--- config.mk ---
export PLATFORM = ihp-sg13g2
export DESIGN_NAME = twoq_bus_mem_flat
export DESIGN_NICKNAME = d
export VERILOG_FILES = /design/src/rtl/twoq_pkg.sv /design/src/rtl/twoq_bus_mem_if.sv /design/src/rtl/twoq_rsp_pipe.sv /design/src/rtl/twoq_bus_mem.sv /design/src/flat_wrapper.sv
export SDC_FILE = /design/constraint.sdc
export NUM_CORES = 1
export LEC_CHECK = 0
export ABC_AREA = 1
export BUFFER_PORTS_ARGS = -buffer_cell sg13g2_buf_2
export CORE_MARGIN = 24
export CORE_UTILIZATION = 55
export CTS_CLUSTER_SIZE = 6
export DETAILED_ROUTE_END_ITERATION = 8
export PLACE_DENSITY_LB_ADDON = 0.2
export SLEW_MARGIN = 30
export SYNTH_ARGS = -nofsm -noshare
export SYNTH_HDL_FRONTEND = slang
export SYNTH_SLANG_ARGS = --single-unit
--- constraint.sdc ---
create_clock -name clock -period 1.65 [get_ports clock]
set_input_delay 0.0825 -clock clock [delete_from_list [all_inputs] [get_ports clock]]
set_output_delay 0.0825 -clock clock [all_outputs]
set_load 0.01 [all_outputs]
--- src/rtl/twoq_pkg.sv ---
// Shared types and default widths for the two-queue sampler and its bus/memory stage.
// Pure declarations; no latency or backpressure of its own.
package twoq_pkg;

  localparam int TWOQ_WIDTH   = 2;
  localparam int TWOQ_DWIDTH  = 4;
  localparam int TWOQ_LAT_MAX = 4;

  typedef struct packed {
    logic                    port;
    logic [TWOQ_WIDTH-1:0]   addr;
    logic [TWOQ_DWIDTH-1:0]  data;
  } rsp_t;

endpackage

--- src/rtl/twoq_bus_mem_if.sv ---
// Queue-to-memory bus: per-queue request triplets plus grant in, read responses and status out.
// No flow control: requests are qualified by the registered grant, responses are fire-and-forget pulses.
interface twoq_bus_mem_if #(
  parameter int WIDTH  = twoq_pkg::TWOQ_WIDTH,
  parameter int DWIDTH = twoq_pkg::TWOQ_DWIDTH,
  parameter int CWIDTH = 8
);

  logic [1:0]        bus_gnt;
  logic [WIDTH-1:0]  addr0;
  logic [WIDTH-1:0]  addr1;
  logic [1:0]        validout;
  logic [1:0]        outisread;

  logic              rsp_valid;
  logic              rsp_port;
  logic [WIDTH-1:0]  rsp_addr;
  logic [DWIDTH-1:0] rsp_data;
  logic [CWIDTH-1:0] wr_count0;
  logic [CWIDTH-1:0] wr_count1;
  logic              proto_err;

  modport master (
    output bus_gnt, addr0, addr1, validout, outisread,
    input  rsp_valid, rsp_port, rsp_addr, rsp_data, wr_count0, wr_count1, proto_err
  );

  modport slave (
    input  bus_gnt, addr0, addr1, validout, outisread,
    output rsp_valid, rsp_port, rsp_addr, rsp_data, wr_count0, wr_count1, proto_err
  );

endinterface

--- src/rtl/twoq_rsp_pipe.sv ---
// Fixed-latency valid+payload delay line; LATENCY register stages, first stage loads on in_vld.
// Never stalls; payload only advances behind a valid entry so the output holds its last response.
module twoq_rsp_pipe #(
  parameter int  LATENCY = 2,
  parameter type T       = logic
) (
  input  logic clock,
  input  logic reset_n,
  input  logic in_vld,
  input  T     in_dat,
  output logic out_vld,
  output T     out_dat
);

  logic [LATENCY-1:0] vld_q, vld_d;
  T                   dat_q [LATENCY];
  T                   dat_d [LATENCY];

  always_comb begin
    vld_d    = vld_q;
    dat_d    = dat_q;
    vld_d[0] = in_vld;
    if (in_vld) dat_d[0] = in_dat;
    for (int i = 1; i < LATENCY; i++) begin
      vld_d[i] = vld_q[i-1];
      if (vld_q[i-1]) dat_d[i] = dat_q[i-1];
    end
  end

  always_ff @(posedge clock or negedge reset_n) begin
    if (!reset_n) begin
      vld_q <= '0;
      for (int i = 0; i < LATENCY; i++) dat_q[i] <= '0;
    end else begin
      vld_q <= vld_d;
      dat_q <= dat_d;
    end
  end

  assign out_vld = vld_q[LATENCY-1];
  assign out_dat = dat_q[LATENCY-1];

endmodule

--- src/rtl/twoq_bus_mem.sv ---
// Memory model behind the two-queue bus: writes bump a per-address version word, reads return it tagged by queue.
// Read response LATENCY edges after acceptance; no backpressure, one acceptance per edge with port 0 winning.
module twoq_bus_mem
  import twoq_pkg::*;
#(
  parameter int WIDTH   = TWOQ_WIDTH,
  parameter int DWIDTH  = TWOQ_DWIDTH,
  parameter int LATENCY = 2,
  parameter int CWIDTH  = 8
) (
  input  logic            clock,
  input  logic            reset_n,
  twoq_bus_mem_if.slave   bus
);

  localparam int DEPTH = 1 << WIDTH;

  typedef struct packed {
    logic              port;
    logic [WIDTH-1:0]  addr;
    logic [DWIDTH-1:0] data;
  } rsp_w_t;

  logic [1:0]        gnt_q, gnt_d;
  logic [DWIDTH-1:0] mem_q [DEPTH];
  logic [DWIDTH-1:0] mem_d [DEPTH];
  logic [CWIDTH-1:0] wr_count0_q, wr_count0_d;
  logic [CWIDTH-1:0] wr_count1_q, wr_count1_d;
  logic              proto_err_q, proto_err_d;

  logic              acc0, acc1, acc, sel_rd;
  logic [WIDTH-1:0]  sel_addr;
  logic              rd_vld;
  rsp_w_t            rd_dat;
  logic              rsp_vld;
  rsp_w_t            rsp_dat;

  // Port 1 is only eligible when port 0 holds no grant, so a double grant drops port 1.
  always_comb begin
    acc0     = gnt_q[0] & bus.validout[0];
    acc1     = (gnt_q == 2'b10) & bus.validout[1];
    acc      = acc0 | acc1;
    sel_addr = acc1 ? bus.addr1 : bus.addr0;
    sel_rd   = acc1 ? bus.outisread[1] : bus.outisread[0];
    rd_vld   = acc & sel_rd;
    rd_dat.port = acc1;
    rd_dat.addr = sel_addr;
    rd_dat.data = mem_q[sel_addr];
  end

  always_comb begin
    gnt_d       = bus.bus_gnt;
    mem_d       = mem_q;
    wr_count0_d = wr_count0_q;
    wr_count1_d = wr_count1_q;
    proto_err_d = proto_err_q | (gnt_q == 2'b11);
    if (acc && !sel_rd) begin
      mem_d[sel_addr] = mem_q[sel_addr] + 1'b1;
      if (acc0 && wr_count0_q != '1) wr_count0_d = wr_count0_q + 1'b1;
      if (acc1 && wr_count1_q != '1) wr_count1_d = wr_count1_q + 1'b1;
    end
  end

  always_ff @(posedge clock or negedge reset_n) begin
    if (!reset_n) begin
      gnt_q       <= '0;
      for (int i = 0; i < DEPTH; i++) mem_q[i] <= '0;
      wr_count0_q <= '0;
      wr_count1_q <= '0;
      proto_err_q <= 1'b0;
    end else begin
      gnt_q       <= gnt_d;
      mem_q       <= mem_d;
      wr_count0_q <= wr_count0_d;
      wr_count1_q <= wr_count1_d;
      proto_err_q <= proto_err_d;
    end
  end

  twoq_rsp_pipe #(
    .LATENCY (LATENCY),
    .T       (rsp_w_t)
  ) u_rsp_pipe (
    .clock   (clock),
    .reset_n (reset_n),
    .in_vld  (rd_vld),
    .in_dat  (rd_dat),
    .out_vld (rsp_vld),
    .out_dat (rsp_dat)
  );

  assign bus.rsp_valid = rsp_vld;
  assign bus.rsp_port  = rsp_dat.port;
  assign bus.rsp_addr  = rsp_dat.addr;
  assign bus.rsp_data  = rsp_dat.data;
  assign bus.wr_count0 = wr_count0_q;
  assign bus.wr_count1 = wr_count1_q;
  assign bus.proto_err = proto_err_q;

  // A granted, valid request must carry a known direction.
  a_isread_known0: assert property (@(posedge clock) disable iff (!reset_n)
    (gnt_q[0] && bus.validout[0]) |-> !$isunknown(bus.outisread[0]));
  a_isread_known1: assert property (@(posedge clock) disable iff (!reset_n)
    (gnt_q[1] && bus.validout[1]) |-> !$isunknown(bus.outisread[1]));

endmodule
--- src/flat_wrapper.sv ---
// flat-port wrapper written by rule: the top's interface ports become plain ports
module twoq_bus_mem_flat import twoq_pkg::*;
#(
  parameter int WIDTH   = TWOQ_WIDTH,
  parameter int DWIDTH  = TWOQ_DWIDTH,
  parameter int LATENCY = 2,
  parameter int CWIDTH  = 8
)
  (clock, reset_n, bus_bus_gnt, bus_addr0, bus_addr1, bus_validout, bus_outisread, bus_rsp_valid, bus_rsp_port, bus_rsp_addr, bus_rsp_data, bus_wr_count0, bus_wr_count1, bus_proto_err);
  twoq_bus_mem_if #(.WIDTH(WIDTH), .DWIDTH(DWIDTH), .CWIDTH(CWIDTH)) bus_i ();
  input  logic clock;
  input  logic reset_n;
  input wire logic [$bits(bus_i.bus_gnt)-1:0] bus_bus_gnt;
  input wire logic [$bits(bus_i.addr0)-1:0] bus_addr0;
  input wire logic [$bits(bus_i.addr1)-1:0] bus_addr1;
  input wire logic [$bits(bus_i.validout)-1:0] bus_validout;
  input wire logic [$bits(bus_i.outisread)-1:0] bus_outisread;
  output wire logic [$bits(bus_i.rsp_valid)-1:0] bus_rsp_valid;
  output wire logic [$bits(bus_i.rsp_port)-1:0] bus_rsp_port;
  output wire logic [$bits(bus_i.rsp_addr)-1:0] bus_rsp_addr;
  output wire logic [$bits(bus_i.rsp_data)-1:0] bus_rsp_data;
  output wire logic [$bits(bus_i.wr_count0)-1:0] bus_wr_count0;
  output wire logic [$bits(bus_i.wr_count1)-1:0] bus_wr_count1;
  output wire logic [$bits(bus_i.proto_err)-1:0] bus_proto_err;
  assign bus_i.bus_gnt = bus_bus_gnt;
  assign bus_i.addr0 = bus_addr0;
  assign bus_i.addr1 = bus_addr1;
  assign bus_i.validout = bus_validout;
  assign bus_i.outisread = bus_outisread;
  assign bus_rsp_valid = bus_i.rsp_valid;
  assign bus_rsp_port = bus_i.rsp_port;
  assign bus_rsp_addr = bus_i.rsp_addr;
  assign bus_rsp_data = bus_i.rsp_data;
  assign bus_wr_count0 = bus_i.wr_count0;
  assign bus_wr_count1 = bus_i.wr_count1;
  assign bus_proto_err = bus_i.proto_err;
  twoq_bus_mem #(.WIDTH(WIDTH), .DWIDTH(DWIDTH), .LATENCY(LATENCY), .CWIDTH(CWIDTH)) u_core (.clock(clock), .reset_n(reset_n), .bus(bus_i));
endmodule
==> impl_results.md, run 1 <==
- Synth Cell Area: 4280 µm²
- CTS tree: done
- Setup crit end kind: flop
- Top FF cell, synth: dfrbpq_1
- Seq/Total Area, Yosys: 58.4%
- Final Max Tran Viols: 0
- Placed instance count: around 290
- Ports: 37
- Max H-tree Level: 3
- Max Clock Skew: between 0.003 and 0.004 ns
- GRT Util Overall: 5.27%
- Min-delay worst type: input pin to flop
- WL per Instance: about 22 µm
- Die area: roughly 19000 µm²
- Post-DP Area: 4620 µm²
- Tmin final: 1.38 ns
- First-pass GRT wire length: ~11 mm
- Via density per instance: 5.43
- Initial antenna violation count: 0
- Pwr per Cell Area: ~690 nW/µm²
- Syn_area_per_cell: 17.2 µm²
- Leakage: 181 nW
- Number of diodes: 0
- Worst Path Arrival: 1.49 ns
- Worst-path clk slew: ~0.050 ns
- Endpoints failing setup: 0
- Worst path cell trace: inv_4 > nand3_1 > buf_4 > buf_1 > nor2_2 > inv_1 > o21ai_1 > nand2_1 > nor2_2 > inv_1 > nand2_1 > nand2_1
- Crit path kind: flop to flop
- Buf/Inv on CP: 5
- TritonCTS buffer count: 9
- Critical-path top delay cell: dfrbpq_1
- Die Y: 136 µm
- Clock Latency Late Sink: 0.23 ns
- Type of origin of the critical path: flop
- Worst VDD drop: 8300 µV
- Post-synth cell types: 25
- Post-route cell area: 4830 µm²
- Max transition margin: about nine tenths
- Total wire length: around 6.6 mm
- Post-Route Setup TNS: 0 ns
- Tap Cells: 0
- Gate Count Post-Synth: 249
- Maximum Capacitance Violations: 0
- Clk root buf: buf_4
- Layout Cells excl Fill: approximately 310
- Yosys reg bits: 51
- Final Hold Viols: 0
- Post-DRT Antenna Nets: 0
- Placer congestion estimate: 0.471
- Layout net count: 315
- Worst path top cell family by delay: simple AND/OR/NAND/NOR gates
- FMAX: 725 MHz
- Number of global-route vias before repair: 1850
- Max-fanout violation count: 0
- RSZ-0062 raised after global routing: no
- Largest net degree at the start of global routing: 9
- Port buffer count: 36
- Hold_ws: 0.0854 ns
- Syn-to-layout area delta: 12.9%
- Clk sink count: 51
- Layout cell share with drive strength beyond 1: 23.5%
- Initial DRC count: 102
- Yosys warnings: 1
- Tot Pwr: 3.34 mW
- Cell Rows: 22
- TritonRoute pass-1 iters: 4
- CP Data Required Time: 1.76 ns
- Clock tree buffer depth: 2
- Run status: complete, no violations
- Initial core utilization: 58.6%
- Core Util, Final: 66.1%
- Cell mode on critical path: nand2_1
- Biggest cell delay along the critical path: ~0.2 ns
- Worst-margin pin slew: 0.281 ns
- Post-route DRC: 0
- Place WS: 0.140 ns
- Worst-path maximum fanout: 7
- Core Area: 7300 µm²
- Synth Net Count: 261
- Chip Width: 136 µm
- Via count: 1663
- Final setup margin: 0.271 ns
- Grt total ovfl: 0
- Fin crit share: 83.6%
- Final HPWL DP: ~5.4 mm
-- layout make-up --
cell class / instances / area [µm²]
Clock inverter: 5 / 27.2
Timing Repair Buffer: 52 / 468
Inverter: 23 / 132
Sequential cell: 51 / 2500
Multi-Input combinational cell: 166 / 1570
Fill cell: 360 / 2470
Clock buffer: 9 / 131
-- cell usage after synthesis, types with 3 or more instances --
cell,count,area share (%)
nand2_1,47,8.0
dfrbpq_1,51,58
a21oi_1,19,4.0
buf_1,7,1.2
nor3_1,3,0.64
inv_1,21,2.7
nand3_1,16,3.4
nor3_2,3,1.1
o21ai_1,8,1.7
nor2_2,9,2.3
nand2_2,8,2.0
xnor2_1,8,2.7
nor2_1,20,3.4
nor2b_1,8,1.7
xor2_1,3,1.0
mux2_1,6,2.5
-- report_power, final --
part	switching, mW	internal, mW
Clock	0.250	0.210
Combinational	0.317	0.289
Sequential	0.140	2.13
Total	0.707	2.63
-- worst register-to-register path: stages, from the launching register on --
cell and delay, ns:
dfrbpq_1 0.20, inv_4 0.04, nand3_1 0.07, buf_4 0.11
buf_1 0.07, nor2_2 0.07, inv_1 0.06, o21ai_1 0.06
nand2_1 0.20, nor2_2 0.19, inv_1 0.08, nand2_1 0.05
nand2_1 0.06
-- layer usage --
layer	routed length [µm]	GRT usage (%)	part of all wire [%]	up-vias
Metal1	-	-	-	939
Metal2	3720	13.6	56	710
Metal3	2880	8.15	43	14
Metal4	47	0	0.71	0
Metal5	0	0	0	-
-- sequential cells by signal (all words and copies together) (netlist names) --
signal,count
u_core.mem_q,16
u_core.bus.wr_count0,8
u_core.bus.wr_count1,8
u_core.u_rsp_pipe.dat_q,7
u_core.u_rsp_pipe.out_dat,7
u_core.gnt_q,2
u_core.u_rsp_pipe.vld_q,2
u_core.bus.proto_err,1
-- layout by cell type (no fill, tap or decap) --
cell type | synthesis | routed
dfrbpq_1 | 51 | 51
nand2_1 | 47 | 47
buf_2 | 1 | 36
inv_1 | 21 | 26
nor2_1 | 20 | 20
a21oi_1 | 19 | 19
nand3_1 | 16 | 16
buf_1 | 7 | 13
buf_4 | 1 | 10
nor2_2 | 9 | 9
o21ai_1 | 8 | 8
nand2_2 | 8 | 8
xnor2_1 | 8 | 8
nor2b_1 | 8 | 8
mux2_1 | 6 | 6
nor3_1 | 3 | 3
xor2_1 | 3 | 3
nor3_2 | 3 | 3
a21o_1 | 2 | 2
nor2b_2 | 2 | 2
nand2b_1 | 2 | 2
dlygate4sd3_1 | 0 | 2
inv_4 | 1 | 1
nand2b_2 | 1 | 1
inv_2 | 1 | 1
or2_2 | 1 | 1
-- path summary, 6_finish.rpt --
path                                    startpoint                 endpoint  slack (ns)  cells after the start
setup / recovery                   u_core.gnt_q[0]         u_core.mem_q[10]        0.27                     12
hold / removal                    bus_outisread[1]  u_core.bus.wr_count1[6]        0.09                      4
setup reg to reg                   u_core.gnt_q[0]         u_core.mem_q[10]        0.27                     12
hold reg to reg            u_core.bus.wr_count1[4]  u_core.bus.wr_count1[4]        0.29                      1
max in group asynchronous                  reset_n  u_core.bus.wr_count1[3]        1.01                      3
min in group asynchronous                  reset_n          u_core.mem_q[8]        0.10                      1
-- timing repair --
item / 4_1_cts / 5_1_grt
resized for setup: 0 / 0
endpoints found under the hold margin: 2 / 0
setup endpoints to repair: 0 / 8
setup buffers: 0 / 2
hold buffers: 2 / 0
-- logic make-up (layout without fill, tap and decap cells) --
kind of cell	after synthesis	count (layout)	share of synthesized area, %
AOI/OAI and AO/OA	29	29	6.32
xor gates and xnor gates	11	11	3.73
buffers and inverters	32	89	4.83
DFF	51	51	58.4
muxes	6	6	2.54
and+or+nand+nor	120	120	24.2
Note: power is estimated with default switching activity, not from simulation.
==> run 2, diff against run 1 <==
==> constraint.sdc (replaced) <==
create_clock -name clock -period 1.3 [get_ports clock]
set_input_delay 0.065 -clock clock [delete_from_list [all_inputs] [get_ports clock]]
set_output_delay 0.065 -clock clock [all_outputs]
set_load 0.01 [all_outputs]
==> run 2 against run 1 <==
  * The run now ends with negative setup slack unresolved
  * Via count up 20%
  * Worst hold slack worse by 0.0060 ns
  * Largest power group unchanged
  * Highest routed layer is now Metal5
  * Sequential power up 27%
  * Largest cell class unchanged
  * Non-clock buffer count increased by 55
  * Power is 33% higher
  * Clock skew rose by 0.0022 ns
  * Count of clock-buffer cells in the layout did not move
  * Cell count grew 18%
==> impl_results.md, run 2 (synthesis results as in run 1) <==
- Die area: 18500 µm²
- Initial DRC count: 91
- Chip Width: 136 µm
- Die Y: 136 µm
- Clk root buf: buf_4
- Worst-margin pin slew: 0.206 ns
- Post-DRT Antenna Nets: 0
- Syn-to-layout area delta: 26.8%
- Max Clock Skew: 0.00529 ns
- Core Util, Final: 74.2%
- Crit path kind: flop to flop
- Buf/Inv on CP: 2
- Worst-path maximum fanout: 6
- Min-delay worst type: input pin to asynchronous set/reset pin
- Final Max Tran Viols: 0
- Final HPWL DP: 5.60 mm
- Final Hold Viols: 0
- Biggest cell delay along the critical path: 0.20 ns
- Pwr per Cell Area: roughly 800 nW/µm²
- Most frequent cells in the layout: 59 x buf_1, 48 x dfrbpq_1, 43 x buf_2
- Fin crit share: 107%
- Register area: 2500 µm²
- Failing checks: negative setup slack
- Worst path top cell family by delay: simple AND/OR/NAND/NOR gates
- RSZ-0062 raised after global routing: yes
- Cell mode on critical path: nand3_1
- TritonRoute pass-1 iters: 4
- Port buffer count: 36
- Core Area: about 7300 µm²
- Number of global-route vias before repair: 1990
- Ports: 37
- GRT Util Overall: approximately 5.8%
- Initial core utilization: roughly three fifths
- Critical-path top delay cell: dfrbpq_2
- Placer congestion estimate: around 0.47
- Layout net count: 370
- Type of origin of the critical path: flop
- CP Data Required Time: 1.41 ns
- Max-fanout violation count: 0
- Max H-tree Level: 3
- Endpoints failing setup: 12
- WL per Instance: 21.7 µm
- Largest register FFs: 16
- Worst-path clk slew: 0.05 ns
- Leakage: between 150 and 200 nW
- Most flops, register: u_core.mem_q
- Tmin final: 1.39 ns
- Setup crit end kind: flop
- Clock Latency Late Sink: ~0.23 ns
- CTS tree: done
- Fill count: 317
- Initial antenna violation count: 0
- Multi-input logic area: 1710 µm²
- Number of diodes: 0
- Final setup margin: -0.0904 ns
- Run status: finished, violations left
- Hold_ws: approximately 0.08 ns
- Via count: around 2.0k
- Via density per instance: 5.51
- Post-route DRC: 0
- Grt total ovfl: 0
- Clk sink count: 51
- Commonest non-fill, non-tap cell in the layout: buf_1
- Worst Path Arrival: roughly 1.5 ns
- Total wire length: slightly below 8 mm
- Maximum Capacitance Violations: 0
- Clock tree buffer depth: 2
- Worst path cell trace: inv_4 > nor2b_2 > nand2b_1 > nand2_2 > buf_2 > nand3_1 > nand2_1 > nor2_2 > nor2_2 > nand3_1 > nand3_1 > nand2_1
- TritonCTS buffer count: 9
- Largest net degree at the start of global routing: 9
- FMAX: 719 MHz
- Worst VDD drop: between 8000 and 9000 µV
- Layout cell share with drive strength beyond 1: 32.7%
- First-pass GRT wire length: 11.8 mm
- Tap Cells: 0
- Max transition margin: 91.8%
- Cell Rows: 22
## run 2: worst reg2reg max path, stage delays in order, from the launching register on
cell and delay (ns):
dfrbpq_2 0.20, inv_4 0.03, nor2b_2 0.14, nand2b_1 0.10, nand2_2 0.09, buf_2 0.11, nand3_1 0.08, nand2_1 0.06
nor2_2 0.05, nor2_2 0.09, nand3_1 0.17, nand3_1 0.10, nand2_1 0.06
## run 2: stage by stage
stage,cell area [µm²],TNS (ns),std cells,total power [mW],setup WS (ns)
floorplan,4280,0,249,3.37,0.119
detailed placement,4780,-0.234,308,3.74,-0.0619
finish,5420,-0.781,361,4.45,-0.0904
global route,5420,-2.92,361,4.67,-0.200
global placement,4780,-0.00506,308,3.70,-0.00502
CTS,5150,-0.192,345,4.37,-0.0429
## run 2: path summary, 6_finish.rpt
path                                      start                       to  slack [ns]  cells after the start
min in group clock             bus_outisread[1]  u_core.bus.wr_count1[7]        0.15                      5
min                                     reset_n          u_core.mem_q[5]        0.08                      1
max in group asynchronous               reset_n  u_core.bus.wr_count1[6]        0.79                      3
max reg2reg                     u_core.gnt_q[0]          u_core.mem_q[3]       -0.09                     12
min reg2reg                u_core.bus.proto_err     u_core.bus.proto_err        0.29                      1
max                             u_core.gnt_q[0]          u_core.mem_q[3]       -0.09                     12
## run 2: final cells by class
class	count	area share [%]
Multi-Input combinational cell	166	31.4
Timing Repair Buffer	107	16.8
Clock buffer	9	2.41
Clock inverter	5	0.502
Sequential cell	51	46.2
Inverter	23	2.64
## run 2: where the power goes
| part | internal, mW | switching [mW] |
|---|---|---|
| Sequential | 2.71 | 0.180 |
| Clock | 0.266 | 0.319 |
| Combinational | 0.463 | 0.504 |
## run 2: routing by layer
metal / global-route usage, % / vias up / wire length, µm
Metal1: - / 1054 / -
Metal2: 15.2 / 878 / 4500
Metal3: 8.64 / 55 / 3100
Metal4: 0 / 2 / 218
Metal5: 0 / - / 7
## run 2: repair_timing
| action | 4_1_cts | 5_1_grt |
|---|---|---|
| hold buffers | 2 | 0 |
| setup buffers | 21 | 23 |
| endpoints found under the hold margin | 2 | 0 |
| pin swaps | 16 | 29 |
| resized for setup | 8 | 35 |
| endpoints found under the setup margin | 12 | 33 |
==> run 3, diff against run 2 <==
--- a/config.mk
+++ b/config.mk
@@ -5,7 +5,7 @@
 export SDC_FILE = /design/constraint.sdc
 export NUM_CORES = 1
 export LEC_CHECK = 0
-export ABC_AREA = 1
+export ABC_AREA = 0
 export BUFFER_PORTS_ARGS = -buffer_cell sg13g2_buf_2
 export CORE_MARGIN = 24
 export CORE_UTILIZATION = 55
==> constraint.sdc (replaced) <==
create_clock -name clock -period 1.74 [get_ports clock]
set_input_delay 0.087 -clock clock [delete_from_list [all_inputs] [get_ports clock]]
set_output_delay 0.087 -clock clock [all_outputs]
set_load 0.01 [all_outputs]
==> run 3 against run 2 <==
  * The flow now finishes without violations
  * Worst hold slack improved by 0.0097 ns
  * Die area shrank 0.74%
  * Design area is 12% lower
  * First-iteration DRC count grew 74%
  * Utilization fell by 8.7 points
  * Non-clock buffer count fell by 55
  * Largest cell class unchanged
  * Highest routed layer unchanged
==> impl_results.md, run 3 <==
- Clock Latency Late Sink: between 0.2 and 0.25 ns
- Synth cell count leaders: 51 x dfrbpq_1, 30 x mux2_1, 11 x xnor2_1
- Run status: complete, no violations
- Biggest area consumer among synthesized cells: dfrbpq_1
- Type of origin of the critical path: flop
- Initial core utilization: roughly 58%
- Clk root buf: buf_4
- Via count: 1482
- TritonCTS buffer count: 9
- FMAX: 743 MHz
- Final HPWL DP: 5.46 mm
- Tap Cells: 0
- GR Util Metal3: under 10%
- Post-Route Setup TNS: 0 ns
- Seq/Total Area, Yosys: 59.1%
- Initial antenna violation count: 0
- Clock tree buffer depth: 2
- Metal2 WL: 4.07 mm
- Worst-path maximum fanout: 7
- Max H-tree Level: 3
- Most flops, register: u_core.mem_q
- Synth Cell Area: ~4200 µm²
- Ports: 37
- Max-fanout violation count: 0
- Metal4 wire len: ~150 µm
- # resized after CTS: 0
- Layout cell share with drive strength beyond 1: 19.4%
- Largest register FFs: 16
- CTS hold repair buffers: 2
- CTS tree: done
- Share of the synthesized area in the top cell type: 59.1%
- Metal3 Wirelength: 2.71 mm
- XOR/XNOR Fraction of Synth Area: approximately 5%
- Total wire length: between 6 and 7 mm
- Leading post-synthesis cells by cell area: dfrbpq_1 59%, mux2_1 13%, mux4_1 6.3%
- Fin crit share: between 70% and 80%
- Largest family of logic cells by synthesized area: multiplexers
- Core Area: 7260 µm²
- Die area: 18400 µm²
- Top FF cell, synth: dfrbpq_1
- Post-synth cell types: 27
- TritonRoute pass-1 iters: 4
- Biggest cell delay along the critical path: 0.21 ns
- Via density per instance: 6.25
- RSZ-0062 raised after global routing: no
- Final Max Tran Viols: 0
- Yosys warnings: 1
- Chip Width: approximately 140 µm
- Worst path cell trace: nand3b_1 > buf_1 > buf_1 > mux2_1 > xnor2_1 > mux2_1
- Final Hold Viols: 0
- Max transition margin: 83.3%
- Gate Count Post-Synth: roughly 180
- CP Data Required Time: 1.86 ns
- First-pass GRT wire length: approximately 11 mm
- Compound-Gate Fraction of Synth Area: 3.52%
- Min-delay worst type: input pin to asynchronous set/reset pin
- Maximum Capacitance Violations: 0
- Post-DP Area: 4570 µm²
- Worst-path clk slew: 0.05 ns
- Critical R2R Launch: u_core.gnt_q[0]
- Crit path kind: flop to flop
- Leakage: 186 nW
- Post-route cell area: roughly 4800 µm²
- Postcts setup bufs: 0
- Reg-to-Reg End: u_core.mem_q[6]
- Largest net degree at the start of global routing: 9
- Global routing usage on Metal4: 0%
- Number of diodes: 0
- Register area: 2500 µm²
- Post-route DRC: 0
- Post-DRT Antenna Nets: 0
- Pwr per Cell Area: 680 nW/µm²
- Grt total ovfl: 0
- Syn-to-layout area delta: 12.5%
- Die Y: 136 µm
- Simple-Gate Fraction of Synth Area: approximately 9.9%
- Synth Net Count: around 190
- Metal2 Track Usage GR: 15.1%
- Initial DRC count: about 160
- Core Util, Final: around two thirds
- Worst r2r path cells: 6
- Multi-input logic area: 1610 µm²
- Yosys reg bits: slightly above 50
- GRT Util Overall: about 5.4%
- Number of global-route vias before repair: 1608
- Syn_area_per_cell: 23.2 µm²
- Most frequent cells in the layout: 51 x dfrbpq_1, 36 x buf_2, 30 x mux2_1
- Port buffer count: 36
- Placer congestion estimate: 0.482
- R2R Setup Slk: slightly below 0.4 ns
- Setup crit end kind: flop
- Critical-path top delay cell: dfrbpq_1
- Worst VDD drop: 5310 µV
- Clk sink count: 51
- Grt peak-use layer: Metal2
- Cell Rows: 22
- Layout net count: 246
- Worst Path Arrival: between 1 and 1.5 ns
- WL per Instance: 29.2 µm
- Mux contribution to synthesized area: 19.6%
- Tmin final: ~1.3 ns
- Commonest non-fill, non-tap cell in the layout: dfrbpq_1
- Fill count: between 300 and 400
- Most frequent cell after synthesis: dfrbpq_1
- Worst-margin pin slew: approximately 0.42 ns
- Max Clock Skew: 0.00378 ns
- Endpoints failing setup: 0
[run 3: layer usage]
metal   share of wire (%)  vias to the layer above
Metal5              0.087                        -
Metal4                2.1                        2
Metal3                 39                       32
Metal2                 59                      654
Metal1                  -                      794
[run 3: metrics by stage]
step	cells	setup slack [ns]	total power [mW]	hold WS, ns
after floorplan	182	0.585	2.58	0.119
after global placement	221	0.475	2.78	0.180
after detailed placement	221	0.417	2.83	0.181
after CTS	237	0.389	3.26	0.0813
after global routing	237	0.240	3.39	0.0721
final	237	0.395	3.24	0.0891
[run 3: kinds of logic after synthesis]
| logic type | Yosys count |
|---|---|
| mux | 38 |
| xor+xnor | 15 |
| buf+inv | 16 |
| simple gates | 47 |
| compound gates | 15 |
| flops | 51 |
[run 3: worst max-delay path by stage]
stage,start,end,depth (start not counted)
after floorplan,u_core.gnt_q[0],u_core.mem_q[11],6
after global placement,u_core.gnt_q[0],u_core.u_rsp_pipe.dat_q[11],6
after detailed placement,u_core.gnt_q[0],u_core.mem_q[11],7
after CTS,u_core.gnt_q[0],u_core.mem_q[6],6
after global routing,u_core.gnt_q[0],u_core.mem_q[6],7
final,u_core.gnt_q[0],u_core.mem_q[6],6
[run 3: where the power goes]
group | switching [mW] | total, mW | internal, mW
sequential | 0.169 | 2.19 | 2.02
combinational | 0.262 | 0.608 | 0.346
clock | 0.237 | 0.436 | 0.199
total | 0.668 | 3.24 | 2.57
[run 3: area by class of cell]
| cell class | instances | area share [%] |
|---|---|---|
| flip-flops and latches | 51 | 52.5 |
| multi-input cells | 115 | 33.9 |
| repair buffers | 52 | 9.68 |
| clock buffers | 9 | 2.74 |
| clock inverters | 5 | 0.572 |
| inverters | 5 | 0.572 |
[run 3: worst max-delay path: cells and delay by family (launching register included)]
kind                      cells  cell delay (ns)
xor gates and xnor gates      1             0.19
buffers and inverters         2             0.30
DFF                           1             0.21
muxes                         2             0.33
and+or+nand+nor               1             0.20
